--- src/rtl/button_request_handler.sv ---
// Turns debounced button levels into controller events: a held walk request with
// post-service lockout, a held reprogram request, and a one-cycle soft-reset pulse.
module button_request_handler #(
    parameter int LOCKOUT_CYCLES = 50,
    parameter int CNT_W          = 8,
    parameter int WCOUNT_W       = 8
) (
    input  logic                clk,
    input  logic                sys_reset,
    input  logic                reset_db_in,
    input  logic                walkRequest_db_in,
    input  logic                reprogram_db_in,
    input  logic                walk_ack_in,
    input  logic                reprogram_ack_in,
    output logic                soft_reset_out,
    output logic                walk_req_out,
    output logic                reprogram_req_out,
    output logic                lockout_out,
    output logic [WCOUNT_W-1:0] walk_count_out
);

    // Handshake: walk_req_out / reprogram_req_out stay high until the FSM raises the
    // matching ack for a cycle; the request drops on the clock edge that samples the ack.

    typedef enum logic [1:0] {
        IDLE    = 2'd0,
        PENDING = 2'd1,
        LOCKOUT = 2'd2
    } walk_state_t;

    localparam logic [CNT_W-1:0]    LOCK_LOAD  = CNT_W'(LOCKOUT_CYCLES - 1);
    localparam logic [WCOUNT_W-1:0] WCOUNT_MAX = '1;

    walk_state_t          state, state_next;
    logic [CNT_W-1:0]     cnt, cnt_next;
    logic [WCOUNT_W-1:0]  wcount, wcount_next;
    logic                 prev_reset, prev_walk, prev_reprog;
    logic                 rise_reset, rise_walk, rise_reprog;
    logic                 soft_next, reprog_next;
    logic                 soft_q, reprog_q, walk_req_q, lockout_q;

    // History regs reset to 1 so a button held through reset release is not an edge.
    assign rise_reset  = reset_db_in       & ~prev_reset;
    assign rise_walk   = walkRequest_db_in & ~prev_walk;
    assign rise_reprog = reprogram_db_in   & ~prev_reprog;

    always_ff @(posedge clk or negedge sys_reset) begin
        if (!sys_reset) begin
            state       <= IDLE;
            cnt         <= '0;
            wcount      <= '0;
            prev_reset  <= 1'b1;
            prev_walk   <= 1'b1;
            prev_reprog <= 1'b1;
            soft_q      <= 1'b0;
            reprog_q    <= 1'b0;
            walk_req_q  <= 1'b0;
            lockout_q   <= 1'b0;
        end else begin
            state       <= state_next;
            cnt         <= cnt_next;
            wcount      <= wcount_next;
            prev_reset  <= reset_db_in;
            prev_walk   <= walkRequest_db_in;
            prev_reprog <= reprogram_db_in;
            soft_q      <= soft_next;
            reprog_q    <= reprog_next;
            walk_req_q  <= (state_next == PENDING);
            lockout_q   <= (state_next == LOCKOUT);
        end
    end

    always_comb begin
        state_next  = state;
        cnt_next    = cnt;
        wcount_next = wcount;
        soft_next   = rise_reset;
        reprog_next = reprog_q;

        // Soft reset overrides everything else but keeps the serviced-walk tally.
        if (rise_reset) begin
            state_next  = IDLE;
            cnt_next    = '0;
            reprog_next = 1'b0;
        end else begin
            if (rise_reprog) begin
                reprog_next = 1'b1;
            end else if (reprogram_ack_in) begin
                reprog_next = 1'b0;
            end

            case (state)
                IDLE: begin
                    if (rise_walk) begin
                        state_next = PENDING;
                    end
                end
                PENDING: begin
                    if (walk_ack_in) begin
                        state_next = LOCKOUT;
                        cnt_next   = LOCK_LOAD;
                        if (wcount != WCOUNT_MAX) begin
                            wcount_next = wcount + WCOUNT_W'(1);
                        end
                    end
                end
                LOCKOUT: begin
                    // Counter runs LOCKOUT_CYCLES-1 down to 0, giving LOCKOUT_CYCLES cycles.
                    if (cnt == '0) begin
                        state_next = IDLE;
                    end else begin
                        cnt_next = cnt - CNT_W'(1);
                    end
                end
                default: begin
                    state_next = IDLE;
                end
            endcase
        end
    end

    assign soft_reset_out    = soft_q;
    assign walk_req_out      = walk_req_q;
    assign reprogram_req_out = reprog_q;
    assign lockout_out       = lockout_q;
    assign walk_count_out    = wcount;

endmodule
--- config.mk ---
export PLATFORM = asap7
export DESIGN_NAME = button_request_handler
export DESIGN_NICKNAME = d
export VERILOG_FILES = /design/src/rtl/button_request_handler.sv
export SDC_FILE = /design/constraint.sdc
export NUM_CORES = 1
export LEC_CHECK = 0
export BUFFER_PORTS_ARGS = -buffer_cell BUFx2_ASAP7_75t_R
export CAP_MARGIN = 20
export CORE_AREA = 0.5 0.5 6.9 7.1
export CORNER = TC
export DETAILED_ROUTE_END_ITERATION = 10
export DIE_AREA = 0 0 7.4 7.6
export PLACE_DENSITY = 0.65
export SETUP_SLACK_MARGIN = 50.0
export SYNTH_ARGS = -nofsm -noshare
export SYNTH_HDL_FRONTEND = slang
export SYNTH_SLANG_ARGS = --single-unit
--- constraint.sdc ---
# times in ps, capacitances in fF
create_clock -name clk -period 640 [get_ports clk]
set_input_delay 64 -clock clk [delete_from_list [all_inputs] [get_ports clk]]
set_output_delay 64 -clock clk [all_outputs]
set_load 0.5 [all_outputs]
--- asap7_excerpts/config.mk ---
# Some lines of asap7/config.mk
# The design's config.mk overrides what is set with ?=.
export DONT_USE_CELLS          = *x1p*_ASAP7* *xp*_ASAP7*
export DONT_USE_CELLS          += SDF* ICG*
export MIN_ROUTING_LAYER       ?= M2
export MIN_CLK_ROUTING_LAYER   ?= M4
export MAX_ROUTING_LAYER       ?= M7
--- asap7_excerpts/tech.lef ---
# Some lines of asap7/lef/asap7_tech_1x_201209.lef
LAYER M2
  TYPE ROUTING ;
  DIRECTION HORIZONTAL ;
  WIDTH 0.018 ;
  PITCH 0.045 0.036 ;
END M2
LAYER M3
  TYPE ROUTING ;
  DIRECTION VERTICAL ;
  PITCH 0.036 ;
  WIDTH 0.018 ;
END M3
LAYER M4
  TYPE ROUTING ;
  DIRECTION HORIZONTAL ;
  PITCH 0.048 ;
  WIDTH 0.024 ;
END M4
LAYER M5
  TYPE ROUTING ;
  DIRECTION VERTICAL ;
  PITCH 0.048 ;
  WIDTH 0.024 ;
END M5
LAYER M6
  TYPE ROUTING ;
  DIRECTION HORIZONTAL ;
  PITCH 0.064 ;
  WIDTH 0.032 ;
END M6
LAYER M7
  TYPE ROUTING ;
  DIRECTION VERTICAL ;
  PITCH 0.064 ;
  WIDTH 0.032 ;
  TYPE ROUTING ;
  DIRECTION VERTICAL ;
END M7
# Some lines of asap7/lef/asap7sc7p5t_28_R_1x_220121a.lef
SITE asap7sc7p5t
  CLASS CORE ;
  SIZE 0.054 BY 0.270 ;
END asap7sc7p5t
--- asap7_excerpts/setRC.tcl ---
# Some lines of asap7/setRC.tcl
# kohm/um and fF/um, for estimates until the routed wires are extracted.
set_layer_rc -layer M2 -resistance 4.62311E-02 -capacitance 1.84542E-01
set_layer_rc -layer M3 -resistance 3.63251E-02 -capacitance 1.53955E-01
set_layer_rc -layer M4 -resistance 2.03083E-02 -capacitance 1.89434E-01
set_layer_rc -layer M5 -resistance 1.93005E-02 -capacitance 1.71593E-01
set_layer_rc -layer M6 -resistance 1.18619E-02 -capacitance 1.76146E-01
set_layer_rc -layer M7 -resistance 1.25311E-02 -capacitance 1.47030E-01
set_wire_rc -signal -resistance 3.23151E-02 -capacitance 1.73323E-01
set_wire_rc -clock -resistance 5.13971E-02 -capacitance 1.44549E-01
--- asap7_excerpts/cells.lib ---
/* Parts of the Liberty data used for synthesis and timing (excerpt, values as in the source). It
   holds, for a selection of cell families, the type with the most instances after synthesis. It
   also covers part of the worst setup path after layout. Some of that path's arcs have their delay
   table, in full. The other tables are samples, cut to their first index points. Units and nominal
   conditions, the same in each file, are given once. Other cells, attributes and tables are
   omitted. */
/* asap7/lib/NLDM/asap7sc7p5t_AO_RVT_TT_nldm_211120.lib.gz */
library (asap7sc7p5t_AO_RVT_TT_nldm_211120) {
  delay_model : table_lookup;
  capacitive_load_unit (1,ff);
  leakage_power_unit : "1pW";
  time_unit : "1ps";
  voltage_unit : "1V";
  input_threshold_pct_fall : 50;
  input_threshold_pct_rise : 50;
  nom_temperature : 25;
  nom_voltage : 0.7;
  output_threshold_pct_fall : 50;
  output_threshold_pct_rise : 50;
  slew_lower_threshold_pct_fall : 10;
  slew_lower_threshold_pct_rise : 10;
  slew_upper_threshold_pct_fall : 90;
  slew_upper_threshold_pct_rise : 90;
  operating_conditions (PVT_0P7V_25C) {
    process : 1;
    temperature : 25;
    voltage : 0.7;
  }
  lu_table_template (delay_template_7x7_x1) {
    variable_1 : input_net_transition;
    variable_2 : total_output_net_capacitance;
  }
  cell (AOI211x1_ASAP7_75t_R) {
    area : 0.17496;
    pin (Y) {
      direction : output;
      function : "(!A1 * !B * !C) + (!A2 * !B * !C)";
      timing () {
        related_pin : "A1";
        timing_sense : negative_unate;
        timing_type : combinational;
        cell_fall (delay_template_7x7_x1) {
          index_1 ("5, 10, 20, 40, 80, 160, 320");
          index_2 ("0.72, 1.44, 2.88, 5.76, 11.52, 23.04, 46.08");
          values ( \
            "14.3336, 18.5978, 26.9486, 43.4307, 76.2349, 141.648, 272.368", \
            "15.4873, 19.7768, 28.1472, 44.5966, 77.4266, 142.816, 273.538", \
            "17.8272, 22.1262, 30.5335, 47.0603, 79.7751, 145.144, 275.798", \
            "21.9207, 26.6168, 35.3856, 51.9213, 84.6802, 150.15, 280.633", \
            "28.1462, 33.9003, 43.6982, 61.5834, 94.1099, 159.338, 290.361", \
            "37.4555, 44.6238, 56.7096, 77.6591, 113.594, 178.876, 310.113", \
            "50.8694, 60.2227, 75.7147, 102.313, 145.036, 217.851, 348.835" \
          );
        }
      }
    }
    pin (A1) {
      direction : input;
      capacitance : 0.821352;
    }
    pin (A2) {
      direction : input;
      capacitance : 0.905058;
    }
    pin (B) {
      direction : input;
      capacitance : 0.880672;
    }
    pin (C) {
      direction : input;
      capacitance : 0.96419;
    }
  }
}
/* asap7/lib/NLDM/asap7sc7p5t_INVBUF_RVT_TT_nldm_220122.lib.gz */
library (asap7sc7p5t_INVBUF_RVT_TT_nldm_211120) {
  power_lut_template (power_template_7x7_x1) {
    variable_1 : input_transition_time;
    variable_2 : total_output_net_capacitance;
  }
  cell (INVx1_ASAP7_75t_R) {
    area : 0.04374;
    leakage_power () {
      value : 51.1588;
    }
    pin (Y) {
      direction : output;
      function : "!A";
      internal_power () {
        related_pin : "A";
        rise_power (power_template_7x7_x1) {
          index_1 ("5, 10, 20");
          index_2 ("0.72, 1.44, 2.88");
          values ( \
            "0.121576, 0.124757, 0.126906", \
            "0.116237, 0.119238, 0.120157", \
            "0.114365, 0.116262, 0.120033" \
          );
        }
      }
    }
    pin (A) {
      direction : input;
      capacitance : 0.619928;
    }
  }
}
/* asap7/lib/NLDM/asap7sc7p5t_SEQ_RVT_TT_nldm_220123.lib */
library (asap7sc7p5t_SEQ_RVT_TT_nldm_220123) {
  power_lut_template (passive_power_template_7x1) {
    variable_1 : input_transition_time;
  }
  cell (DFFASRHQNx1_ASAP7_75t_R) {
    area : 0.37908;
    leakage_power () {
      value : 288.555;
    }
    pin (QN) {
      direction : output;
      function : "IQN";
    }
    pin (CLK) {
      direction : input;
      capacitance : 0.462899;
      internal_power () {
        when : "(!D * !RESETN * !SETN * !QN)";
        rise_power (passive_power_template_7x1) {
          index_1 ("5, 10");
          values ( \
            "0.267014, 0.264108" \
          );
        }
      }
    }
    pin (D) {
      direction : input;
      capacitance : 0.561679;
    }
    pin (RESETN) {
      direction : input;
      capacitance : 0.73979;
    }
    pin (SETN) {
      direction : input;
      capacitance : 1.07945;
    }
    ff (IQN,IQNN) {
      clear : "!SETN";
      clocked_on : "CLK";
      next_state : "!D";
      preset : "!RESETN";
    }
  }
}
/* asap7/lib/NLDM/asap7sc7p5t_SIMPLE_RVT_TT_nldm_211120.lib.gz */
library (asap7sc7p5t_SIMPLE_RVT_TT_nldm_211120) {
  lu_table_template (delay_template_7x7_x1) {
    variable_1 : input_net_transition;
    variable_2 : total_output_net_capacitance;
  }
  cell (AND3x1_ASAP7_75t_R) {
    area : 0.08748;
    leakage_power () {
      value : 100.76;
    }
    pin (Y) {
      direction : output;
      function : "(A * B * C)";
    }
    pin (A) {
      direction : input;
      capacitance : 0.589755;
    }
    pin (B) {
      direction : input;
      capacitance : 0.553015;
    }
    pin (C) {
      direction : input;
      capacitance : 0.55229;
    }
  }
  cell (NOR3x1_ASAP7_75t_R) {
    area : 0.16038;
    pin (Y) {
      direction : output;
      function : "(!A * !B * !C)";
      timing () {
        related_pin : "C";
        timing_sense : negative_unate;
        timing_type : combinational;
        cell_rise (delay_template_7x7_x1) {
          index_1 ("5, 10, 20, 40, 80, 160, 320");
          index_2 ("0.72, 1.44, 2.88, 5.76, 11.52, 23.04, 46.08");
          values ( \
            "12.0321, 14.9202, 20.6412, 31.9826, 54.6445, 99.9219, 190.471", \
            "13.4877, 16.3987, 22.1315, 33.496, 56.1816, 101.453, 191.986", \
            "15.7965, 18.8082, 24.5645, 35.9626, 58.6517, 103.944, 194.475", \
            "18.843, 22.2497, 28.55, 40.202, 62.868, 108.166, 198.748", \
            "22.5935, 26.7052, 34.0624, 47.1156, 70.664, 116.181, 206.668", \
            "26.2197, 31.7425, 41.047, 56.7004, 83.5172, 131.497, 222.119", \
            "27.927, 35.6728, 48.6768, 69.0319, 101.833, 156.705, 252.685" \
          );
        }
      }
    }
    pin (A) {
      direction : input;
      capacitance : 1.31584;
    }
    pin (B) {
      direction : input;
      capacitance : 1.27821;
    }
    pin (C) {
      direction : input;
      capacitance : 1.2352;
    }
  }
}
* Word-level counts from Yosys, hierarchy flattened
Index checks and enable logic that the tools add are counted.
** Word-level totals
- Logic and storage cells :: 44
- Register bits after elaboration :: 25
- Bits of input ports :: 7
- Output and inout bits :: 12
** Operators by class
- Reduce and logical (&&, ||, !) cells :: 6
- Add/sub/neg operators :: 2
- Equal/unequal tests :: 7
- Muxes and demuxes :: 12
- Bitwise operators :: 7
** Operator list (number)
- 2-to-1 mux 8 bit :: 3
- case mux 8 bit (2 select lines) :: 1
- adder 8 x 1 -> 8 bit, second input constant :: 1
- logical NOT 8 bit :: 1
- 2-to-1 mux 2 bit :: 4
- inequality test 8 bit, second input constant :: 1
- subtractor 8 x 1 -> 8 bit, second input constant :: 1
- inequality test 3 bit, second input constant :: 2
- case mux 2 bit (3 select lines) :: 1
- nonzero test 3 bit :: 2
- == test 2 x 1 -> 1 bit, second input constant :: 2
- == test 2 bit, second input constant :: 2
- NOT 1 bit :: 4
- AND reduction 4 bit :: 1
- AND 1 bit :: 3
- 2-to-1 mux 1 bit :: 3
- AND reduction 3 bit :: 1
- logical NOT 2 bit :: 1

* Longest topological paths before layout
- Depth after elaboration :: 6
- Gate-level depth with buffers :: 6
- Gate-level depth less buffers :: 4

* Least setup slack after synthesis
OpenSTA, ideal clock, no wires.
- Path type :: register to register
- Start point :: register cnt[0]
- End point :: register cnt[7]
- Path buffers :: 1
- Library setup time :: 28.4 ps
- Stages on the path, launching flop included :: 6
- Required time :: 611.6 ps
- Arrival time :: 228.0 ps
- Path slack :: 383.6 ps
- Clock period less this slack :: 256.4 ps
- Cells stage by stage :: DFFASRHQNx1 > AND4x1 > BUFx6f > AOI211x1 > OR3x1 > OAI22x1
** Between the ends
- Longest elaborated chain between the ends :: 4
- Elaborated cells on any way between the ends :: 7
- Those cells by class :: add/sub: 1; eq/ne: 1; mux: 3; reduce/logical: 2
** RTL lines
- start, declared :: line 35 : logic [CNT_W-1:0] cnt, cnt_next;
- start signal, assigned :: line 61 : cnt <= cnt_next;
- subtractor 8 x 1 -> 8 bit :: line 112 : cnt_next = cnt - CNT_W'(1);
- 2-to-1 mux 8 bit :: line 109 : if (cnt == '0) begin
- case mux 8 bit (2 select lines) :: line 92 : case (state)
- 2-to-1 mux 8 bit :: line 81 : if (rise_reset) begin
Several ways; a longest one is shown, not always the timed one. The select of a mux whose other input is x is not followed.
A chain may end at the register's enable or synchronous reset.

* Final worst setup path
- Start point :: register cnt[0]
- End point :: register cnt[2]
The elaborated chain is that of the path after synthesis.

* Use of the excerpt's cells after synthesis
** Cells by type
- INVx1 :: number 24, area of all instances 1.050 µm²
- DFFASRHQNx1 :: number 23, area of all instances 8.719 µm²
- AND3x1 :: number 12, area of all instances 1.050 µm²
- AOI211x1 :: number 1, area of all instances 0.175 µm²
- NOR3x1 :: number 1, area of all instances 0.160 µm²
- types not in the excerpt (21) :: number 59, area of all instances 6.459 µm²
- total :: number 120, area of all instances 17.613 µm²

* Worst setup path after layout, arc by arc
Extracted parasitics: loads include the wires, and delays are computed at the effective capacitance, not at the whole load.
** Launch
- Path type :: register to register
- Clock arrival at the launching flip-flop :: 47.1 ps
** Arc by arc
- DFFASRHQNx1 :: timing arc CLK to QN, edge in and out rise to rise, input wire delay 0.0 ps, input transition 36.0 ps, fanout 6, output load 4.45 fF, arc delay 82.1 ps
- AND4x1 :: timing arc A to Y, edge in and out rise to rise, input wire delay 0.3 ps, input transition 54.6 ps, fanout 8, output load 6.35 fF, arc delay 63.8 ps
- AOI211x1 :: timing arc A1 to Y, edge in and out rise to fall, input wire delay 0.4 ps, input transition 64.8 ps, fanout 7, output load 5.39 fF, arc delay 55.5 ps
- NOR3x1 :: timing arc C to Y, edge in and out fall to rise, input wire delay 0.4 ps, input transition 83.1 ps, fanout 5, output load 3.32 fF, arc delay 36.2 ps
- AO221x1 :: timing arc A2 to Y, edge in and out rise to rise, input wire delay 0.4 ps, input transition 43.8 ps, fanout 1, output load 0.74 fF, arc delay 34.8 ps
** End of the path
- Arrival time :: 321.0 ps
- Required time :: 672.4 ps
- Path slack :: 351.4 ps

==> metrics.md <==
| Metric | Value |
|---|---|
| CTS Buf Count | 3 |
| Cells after Synth | 120 |
| Worst slew pin tran | 112 ps |
| Final period utilization | 45.1% |
| Routed vias | 1239 |
| Switching Power | 53.6 µW |
| # fillers | 234 |
| Initial Utilization | 43.0% |
| Synth cell types | 26 |
| Max Freq | 3.46 GHz |
| I/O pin count | 19 |
| Post-synth ARST share | 100% |
| Synth Warn # | 1 |
| Largest cells by area after synthesis | DFFASRHQNx1 (50%), AND3x1 (6.0%), INVx1 (6.0%), XNOR2x2 (5.5%), AND4x1 (3.5%) |
| Rel. slew slack | 65.1% |
| DRT iter0 DRCs | 53 |
| Share of post-route cells with drive strength above 1 | 24.2% |
| Cell-internal power | 83.8 µW |
| CTS tree | built |
| Core area | 40.9 µm² |
| Crit. End Element | flop |
| Root Buffer | BUFx2 |
| Die Y | 7.60 µm |
| Setup TNS | 0 ps |
| Synth area leader | DFFASRHQNx1 |
| Sequential group share of total power | 45.8% |
| Hold Crit Class | input pin to flop |
| Total Wirelength | 295 µm |
| Commonest non-fill, non-tap cells in the layout | INVx1 (24), DFFASRHQNx1 (23), TIEHIx1 (23) |
| DRC viols | 0 |
| Total global routing overflow | 0 |
| Clock Pin Slew Worst Setup and Hold Paths | 36 ps |
| CP Data Arrival Time | 321 ps |
| Clk Latency, worst-skew pair | 48 ps |
| Row cnt | 24 |
| Vias in the first global route | 1103 |
| Required @ worst endpoint | 672 ps |
| Gate power share | 40.6% |
| DRT antenna net count | 0 |
| Clock H-tree levels | 1 |
| Setup Skew | 4.84 ps |
| Final setup viols | 0 |
| IO Port Bufs | 18 |
| Post-route minimum period | 289 ps |
| Pwr/cell area | 6460 nW/µm² |
| Synth top area share | 49.5% |
| Static Leakage | 12.9 nW |
| Outcome | completed |
| Bufs on Longest Clock Path | 2 |
| Hold buffers post-CTS | 0 |
| CTS Sinks | 23 |
| Largest net degree at the start of global routing | 24 |
| Routability cong. | 0.479 |
| DRT Pass-1 Iters | 4 |
| Final Total Pwr | 137 µW |
| Post-DP HPWL | 219 µm |
| Area of the multi-input gates | 7.49 µm² |
| Synthesized cell area | 17.6 µm² |
| Avg WL per Cell | 1.41 µm |
| RSZ-0062 raised after global routing | no |
| Fin nets | 169 |
| Most common cell after layout, fill and taps aside | INVx1 |
| Via-to-Cell Ratio | 5.93 |
| Average cell area after synthesis | 0.147 µm² |
| Post-CTS Setup Bufs | 0 |
| Clock share of power | 13.6% |
| Prevailing post-synth register cell | DFFASRHQNx1 |
| Diode count | 0 |
| Overall routing resource usage | 6.91% |
| Sw frac | 39.0% |
| PostCTS Resize Cnt | 0 |
| Fin. max-slew vios | 0 |
| Die Width | 7.40 µm |
| FF+latch area | 8.72 µm² |
| First-pass GRT wire length | 479 µm |
| Die Area | 56.2 µm² |
| Yosys reg bits | 23 |
| Worst VDD drop | 0.00126 V |
| Crit start category | flop |
| Critical path class | flop to flop |
| CP Max Fanout | 8 |
| Final Hold Fails | 0 |
| Max Cap Violations | 0 |
| Register area share after synthesis | 49.5% |
| Area growth syn-to-layout | 20.8% |
Yosys cell counts (all sizes together), types with 4 or more instances:
| cell | count |
|---|---|
| DFFASRHQN | 23 |
| INV | 24 |
| NOR2 | 5 |
| AND4 | 6 |
| OR4 | 4 |
| AND3 | 12 |
| AOI21 | 4 |
| XNOR2 | 6 |
| NAND2 | 4 |
| AO221 | 4 |
| AND2 | 4 |
| OA211 | 5 |
power groups by stage:
stage          clock network (mW)  logic (mW)  registers [mW]
2_1_floorplan                   0      0.0486          0.0613
3_3_place_gp                    0      0.0555          0.0638
3_5_place_dp                    0      0.0558          0.0643
4_1_cts                    0.0193      0.0560          0.0629
5_1_grt                    0.0200      0.0585          0.0637
6_report                   0.0187      0.0558          0.0630
path summary, 6_finish.rpt:
kind	start	endpoint	slack, ps	cells after the start
min in group asynchronous	sys_reset	walk_count_out[6]	22	1
worst min register to register	cnt[7]	cnt[7]	58	1
worst max register to register	cnt[0]	cnt[2]	351	4
worst min-delay path	reprogram_db_in	prev_reprog	12	1
max in group asynchronous	sys_reset	prev_walk	555	1
worst max-delay path	cnt[0]	cnt[2]	351	4
critical path, stage by stage, from the launching register on:
cell and delay (ps):
DFFASRHQNx1 82, AND4x1 64, AOI211x1 56, NOR3x1 36, AO221x1 35
metal layers:
layer,share of wire [%],track usage [%],wire [µm]
M2,37,15.6,108
M3,52,14.0,153
M4,8.5,1.65,25
M5,2.4,2.43,7
M6,0,0,0
M7,0,0,0
state kept, by name, summed over array words and instances, names as in the netlist:
name and flops:
cnt 8, lockout_out 1, prev_reprog 1, prev_reset 1, prev_walk 1, reprogram_req_out 1, soft_reset_out 1, walk_count_out 8
walk_req_out 1
logic make-up (layout without fill, tap and decap cells):
group,count (synthesis),count (layout),synth area share (%)
compound gates,22,22,15.1
xor+xnor,6,6,5.46
buf+inv,27,46,7.70
flops,23,23,49.5
other cells,1,23,0.248
simple gates,41,41,21.9
stage by stage:
| stage | hold WS [ps] | utilization (%) | instances | cell area [µm²] | setup slack, ps |
|---|---|---|---|---|---|
| floorplan | 37.3 | - | 142 | 18.6 | 384 |
| global placement | 59.3 | 51.2 | 205 | 21.0 | 363 |
| detailed placement | 60.1 | 51.2 | 205 | 21.0 | 354 |
| CTS | 9.93 | 52.0 | 209 | 21.3 | 351 |
| global route | 8.74 | 52.0 | 209 | 21.3 | 341 |
| finish | 12.0 | 52.0 | 209 | 21.3 | 351 |
cell type report:
cell class / count / area share [%]
clock buffer: 4 / 1.37
inverter: 24 / 4.93
multi-input combinational: 69 / 35.2
sequential: 23 / 41.0
tap: 48 / 6.58
tie: 23 / 4.73
timing repair buffer: 18 / 6.17
Power figures use the tool's default switching activity.
